**config.mk**
```make
export PLATFORM = ihp-sg13g2
export DESIGN_NAME = ecc_t_rdout
export DESIGN_NICKNAME = d
export VERILOG_FILES = /design/src/rtl/ecc_pkg.sv /design/src/rtl/ecc_t_rdout.sv
export SDC_FILE = /design/constraint.sdc
export NUM_CORES = 2
export LEC_CHECK = 0
export BUFFER_PORTS_ARGS = -buffer_cell sg13g2_buf_2
export CORE_ASPECT_RATIO = 0.9
export CORE_MARGIN = 20
export CORE_UTILIZATION = 44
export DETAILED_ROUTE_END_ITERATION = 16
export GPL_TIMING_DRIVEN = 0
export PLACE_DENSITY_LB_ADDON = 0.08
export SYNTH_ARGS = -nofsm -noshare
export SYNTH_HDL_FRONTEND = slang
export SYNTH_SLANG_ARGS = --single-unit
```
**constraint.sdc**
```tcl
create_clock -name clk -period 1.5 [get_ports clk]
set_input_delay 0.075 -clock clk [delete_from_list [all_inputs] [get_ports clk]]
set_output_delay 0.075 -clock clk [all_outputs]
set_load 0.005 [all_outputs]
```
**src/rtl/ecc_pkg.sv**
```systemverilog
// Shared definitions for the T-register readout block: select-bit
// positions, register geometry, FSM encoding and a select helper.
package ecc_pkg;

  localparam int SEL_X   = 0;
  localparam int SEL_Y   = 1;
  localparam int SEL_S   = 2;
  localparam int T_BYTES = 32;
  localparam int T_BITS  = T_BYTES * 8;

  typedef enum logic [1:0] {
    ST_IDLE = 2'd0,
    ST_SEND = 2'd1,
    ST_DONE = 2'd2
  } state_t;

  // Index of the first register to send, in x -> y -> s order.
  // Callers only use the result when at least one bit is set.
  function automatic logic [1:0] first_sel(input logic [2:0] sel);
    if (sel[SEL_X])      return 2'(SEL_X);
    else if (sel[SEL_Y]) return 2'(SEL_Y);
    else                 return 2'(SEL_S);
  endfunction

endpackage

```
**src/rtl/ecc_t_rdout.sv**
```systemverilog
// Byte-serial readout of the x/y/s T-registers over a valid/ready port.
// A start snapshots all three registers, then the selected ones are
// streamed MSB-first through a single 256-bit shifter with no bubbles.
module ecc_t_rdout
  import ecc_pkg::*;
(
  input  logic              clk,
  input  logic              rst_n,
  input  logic              rd_start,
  input  logic [2:0]        rd_sel,
  input  logic              rd_clr_after,
  input  logic              rd_abort,
  input  logic [T_BITS-1:0] x,
  input  logic [T_BITS-1:0] y,
  input  logic [T_BITS-1:0] s,
  output logic [7:0]        tx_data,
  output logic              tx_valid,
  input  logic              tx_ready,
  output logic              busy,
  output logic              done,
  output logic              t_clr
);

  state_t                  r_state;
  logic [2:0][T_BITS-1:0]  r_snap;      // indexed by SEL_X/SEL_Y/SEL_S
  logic [T_BITS-1:0]       r_shift;
  logic [4:0]              r_cnt;
  logic [2:0]              r_pend;      // selected registers not yet loaded
  logic                    r_clr;
  logic                    r_tx_valid;
  logic                    r_busy;
  logic                    r_done;
  logic                    r_t_clr;

  logic                    w_accept;
  logic                    w_last;
  logic [1:0]              w_start_idx;
  logic [1:0]              w_next_idx;
  logic [T_BITS-1:0]       w_start_word;

  assign w_accept    = r_tx_valid & tx_ready;
  assign w_last      = (r_cnt == 5'(T_BYTES - 1));
  assign w_start_idx = first_sel(rd_sel);
  assign w_next_idx  = first_sel(r_pend);

  // Pick the first selected register straight from the inputs so the
  // first byte is presented the cycle after the start.
  always_comb begin
    // NOTE: every always_comb output gets a default first so no path
    // through the case can leave it unassigned and infer a latch.
    w_start_word = x;
    case (w_start_idx)
      2'(SEL_Y): w_start_word = y;
      2'(SEL_S): w_start_word = s;
      default:   w_start_word = x;
    endcase
  end

  // Readout FSM with registered outputs; abort outranks everything but reset.
  always_ff @(posedge clk or negedge rst_n) begin
    if (!rst_n) begin
      // NOTE: the wide snapshot and shifter are flops, not a RAM, so they
      // take the async reset like any other state and restart clean.
      r_state    <= ST_IDLE;
      r_snap     <= '0;
      r_shift    <= '0;
      r_cnt      <= '0;
      r_pend     <= '0;
      r_clr      <= 1'b0;
      r_tx_valid <= 1'b0;
      r_busy     <= 1'b0;
      r_done     <= 1'b0;
      r_t_clr    <= 1'b0;
    end else begin
      // NOTE: non-blocking throughout, so every branch reads the pre-edge
      // state and the one-cycle pulses below can be defaulted safely.
      r_done  <= 1'b0;
      r_t_clr <= 1'b0;
      case (r_state)
        ST_IDLE: begin
          if (rd_start) begin
            r_snap <= {s, y, x};
            r_clr  <= rd_clr_after;
            r_cnt  <= '0;
            r_busy <= 1'b1;
            if (rd_sel == 3'b000) begin
              r_state <= ST_DONE;
              r_pend  <= '0;
              r_done  <= 1'b1;
              r_t_clr <= rd_clr_after;
            end else begin
              r_state                 <= ST_SEND;
              r_tx_valid              <= 1'b1;
              r_shift                 <= w_start_word;
              r_pend                  <= rd_sel;
              r_pend[w_start_idx]     <= 1'b0;
            end
          end
        end

        ST_SEND: begin
          if (rd_abort) begin
            r_state    <= ST_IDLE;
            r_tx_valid <= 1'b0;
            r_busy     <= 1'b0;
            r_shift    <= '0;
            r_pend     <= '0;
            r_cnt      <= '0;
          end else if (w_accept) begin
            r_cnt <= r_cnt + 5'd1;   // wraps 31 -> 0 at a register boundary
            if (!w_last) begin
              r_shift <= r_shift << 8;
            end else if (r_pend != 3'b000) begin
              // Next register loads on the same edge: no bubble.
              r_shift             <= r_snap[w_next_idx];
              r_pend[w_next_idx]  <= 1'b0;
            end else begin
              r_state    <= ST_DONE;
              r_tx_valid <= 1'b0;
              r_shift    <= '0;
              r_done     <= 1'b1;
              r_t_clr    <= r_clr;
            end
          end
        end

        ST_DONE: begin
          // Single-cycle state; an abort here leads to the same place.
          r_state <= ST_IDLE;
          r_busy  <= 1'b0;
        end

        default: begin
          r_state    <= ST_IDLE;
          r_tx_valid <= 1'b0;
          r_busy     <= 1'b0;
        end
      endcase
    end
  end

  assign tx_data  = r_shift[T_BITS-1 -: 8];
  assign tx_valid = r_tx_valid;
  assign busy     = r_busy;
  assign done     = r_done;
  assign t_clr    = r_t_clr;

endmodule

```
==> results.sh <==
export IMPL_synth_xor_area_share_pct=0
export IMPL_track_usage_pct=14.4
export IMPL_crit_required_ns=1.74
export IMPL_clock_tree_buffer_depth=3
export IMPL_cts_tree="done"
export IMPL_synth_top_flop_cell="dfrbpq_1"
export IMPL_hpwlAfterDp_um=189000
export IMPL_wl_um=248000
export IMPL_tapCellCount=0
export IMPL_antenna_found_initial=4
export IMPL_start_util_pct=44.7
export IMPL_coreArea_um2=174000
export IMPL_clock_latency_ns=0.36
export IMPL_h_tree_depth=4
export IMPL_start_kind="flip-flop"
export IMPL_drc=0
export IMPL_yosysSeqAreaShare_pct=49.1
export IMPL_vias=39506
export IMPL_ys_ff_latch=782
export IMPL_ant_nets=0
export IMPL_crit_type="flip-flop to flip-flop"
export IMPL_max_vdd_ir_drop_mv=27.1
export IMPL_rows=104
export IMPL_grt_pass1_vias=41447
export IMPL_multiInputGateArea_um2=33700
export IMPL_p_switching_mw=15.9
export IMPL_power_share_switching_pct=22.2
export IMPL_viasPerCell=6.50
export IMPL_slowest_stage="buf_1"
export IMPL_cpLargestDelayFamily="buffers and inverters"
export IMPL_io_pins=789
export IMPL_cap_violations=0
export IMPL_die_w_um=484
export IMPL_portBuffers=785
export IMPL_die_y_um=439
export IMPL_grt_pass1_wl_um=347000
export IMPL_cp_buffers_inverters=4
export IMPL_worst_ep_arrival_time_ns=1.68
export IMPL_wl_metal3_um=116000
export IMPL_crit_path_end_kind="flip-flop"
export IMPL_fin_skew_ns=0.0125
export IMPL_nets=6838
export IMPL_yosysWarnings=1
export IMPL_synth_cell_types=27
export IMPL_cts_root_buf="buf_16"
export IMPL_seq_area_um2=38300
export IMPL_synth_compound_area_share_pct=13.9
export IMPL_slowest_delay_ns=0.26
export IMPL_drv_fanout=1
export IMPL_clkSinkCount=782
export IMPL_grt_start_max_net_pins=17
export IMPL_hold_worst_slack_ns=0.0706
export IMPL_hold_viol=0
export IMPL_gr_total_overflow=0
export IMPL_powerDensity_nw_per_um2=669
export IMPL_numCtsBuffers=115
export IMPL_place_congestion=0.586
export IMPL_slew_violations=0
export IMPL_tightest_slew_ns=0.423
export IMPL_clock_fmax_ghz=0.693
export IMPL_syn_area_um2=78000
export IMPL_finalSetupViolCount=0
export IMPL_violations="max-fanout violations"
export IMPL_synthMuxAreaShare_pct=23.8
export IMPL_synth_nets=4807
export IMPL_worstPathCellList="nor3_1 > buf_4 > buf_2 > buf_2 > buf_1 > mux2_1"
export IMPL_grt_setup_unrepaired="true"
export IMPL_p_clk_share_pct=26.7
export IMPL_clkTransAtPathRegs_ns=0.02
export IMPL_fin_crit_sh_pct=96.2
export IMPL_leakage_nw=5240
export IMPL_critPathMaxFanout=8
export IMPL_metal4_length_um=11200
export IMPL_wl_metal2_um=121000
export IMPL_fin_crit_ns=1.44
export IMPL_status="complete, but fails checks"
export IMPL_avgSynthCellArea_um2=19.4
export IMPL_fillers=8397
export IMPL_synth_comb_area_leader="multiplexers"
export IMPL_p_int_mw=55.7
export IMPL_hold_path_class="input pin to flip-flop"
export IMPL_first_pass_iters=5
export IMPL_combPwrFrac_pct=20.5
export IMPL_drtIter0Drc=2722
export IMPL_synthCells=4030
export IMPL_synth_simple_area_share_pct=5.16
export IMPL_wl_per_cell_um=40.9
export IMPL_seq_power_share_pct=52.8
export IMPL_area_growth_pct=37.3
export IMPL_path_common_cell="buf_2"
export IMPL_relSlewSlack_pct=83.1
export IMPL_drive_gt1_share_pct=24.0
export IMPL_setup_tns_ns=0
export IMPL_fp_dieArea_um2=213000
-- registers in the layout, indices dropped and copies added, names as in the netlist --
name / cells
busy: 1
done: 1
r_clr: 1
r_cnt: 5
r_pend: 2
r_shift: 256
r_snap: 512
r_state: 2
t_clr: 1
tx_valid: 1
-- synth_stat cells (3+ instances only) --
master / n / area [um2]
nand3_1: 5 / 45.4
a21oi_2: 90 / 1310
nor2_1: 5 / 36.3
inv_1: 260 / 1420
o21ai_1: 270 / 2450
mux2_1: 1025 / 18600
buf_16: 12 / 544
nand2b_1: 3 / 27.2
a22oi_1: 515 / 5590
buf_4: 73 / 1060
dfrbpq_1: 782 / 38300
nor2_2: 3 / 32.7
buf_2: 67 / 608
buf_1: 168 / 1220
nand2_1: 518 / 3760
buf_8: 58 / 1370
and2_1: 3 / 27.2
a21oi_1: 162 / 1470
-- worst min-delay path, cell delays in order --
cell	delay [ns]
buf_2	0.07
mux2_1	0.12
a21oi_2	0.07
a22oi_1	0.05
-- cell usage in the layout, fill, tap and decap left out, drive strengths merged, types with 4 or more instances in the layout --
master          n
nand2         519
inv           262
nand3           5
nand2b          4
dlygate4sd3   654
dfrbpq        782
a21oi         252
buf          1767
o21ai         270
a22oi         515
nor2            8
mux2         1025
-- power by group through the flow --
stage / clock [mW] / sequential, mW / combinational (mW)
floorplan: 0 / 36.9 / 8.39
finish: 19.1 / 37.8 / 14.7
CTS: 19.1 / 37.8 / 14.2
global route: 19.8 / 38.2 / 15.8
detailed placement: 0 / 38.0 / 12.7
global placement: 0 / 39.2 / 11.9
-- area by class of cell --
type / count / area share, %
Inverter: 261 / 1.33
Sequential cell: 782 / 35.8
Antenna cell: 1 / 0.00508
Buffer: 372 / 4.82
Timing Repair Buffer: 1920 / 21.2
Multi-Input combinational cell: 2609 / 31.4
Clock buffer: 129 / 5.46
Clock inverter: 1 / 0.00678
-- final timing paths --
check / start / end / slack, ns / depth (start not counted)
min in group asynchronous: rst_n / r_snap[483]$_DFFE_PN0P_ / 0.49 / 3
hold / removal: x[162] / r_shift[162]$_DFFE_PN0P_ / 0.07 / 4
hold reg to reg: r_state[1]$_DFFE_PN0P_ / busy$_DFFE_PN0P_ / 0.28 / 1
setup / recovery: r_state[0]$_DFFE_PN0P_ / r_snap[644]$_DFFE_PN0P_ / 0.06 / 6
setup reg to reg: r_state[0]$_DFFE_PN0P_ / r_snap[644]$_DFFE_PN0P_ / 0.06 / 6
max in group asynchronous: rst_n / r_shift[250]$_DFFE_PN0P_ / 0.14 / 6
-- kinds of logic after synthesis --
logic type / Yosys count
simple gates: 546
mux: 1025
flops: 782
buf+inv: 639
compound gates: 1038
-- routing by layer --
layer   track usage (%)  share of wire, %  vias to the layer above
Metal2             33.6                49                    19181
Metal4            0.621               4.5                       20
Metal5                0             0.053                        -
Metal3             24.5                47                     1212
Metal1                -                 -                    19093
-- per-stage QoR --
| step | util (%) | instances | total power, mW | cell area (um2) | setup slack (ns) |
|---|---|---|---|---|---|
| global placement | 48.8 | 4815 | 51.1 | 85100 | -9.31 |
| finish | 61.4 | 6075 | 71.6 | 107000 | 0.0571 |
| CTS | 60.7 | 6057 | 71.0 | 106000 | -0.0486 |
| floorplan | - | 4030 | 45.3 | 78000 | 0.311 |
| detailed placement | 50.7 | 5267 | 50.6 | 88400 | -0.629 |
| global route | 61.4 | 6075 | 73.8 | 107000 | -0.0421 |
-- timing repair --
| item | 4_1_cts | 5_1_grt |
|---|---|---|
| hold endpoints to repair | 658 | 2 |
| pin swaps | 9 | 31 |
| setup buffers | 9 | 21 |
| hold buffers | 652 | 2 |
| resized for setup | 245 | 156 |
| endpoints found under the setup margin | 659 | 573 |
Note: power is estimated with default switching activity, not from simulation.
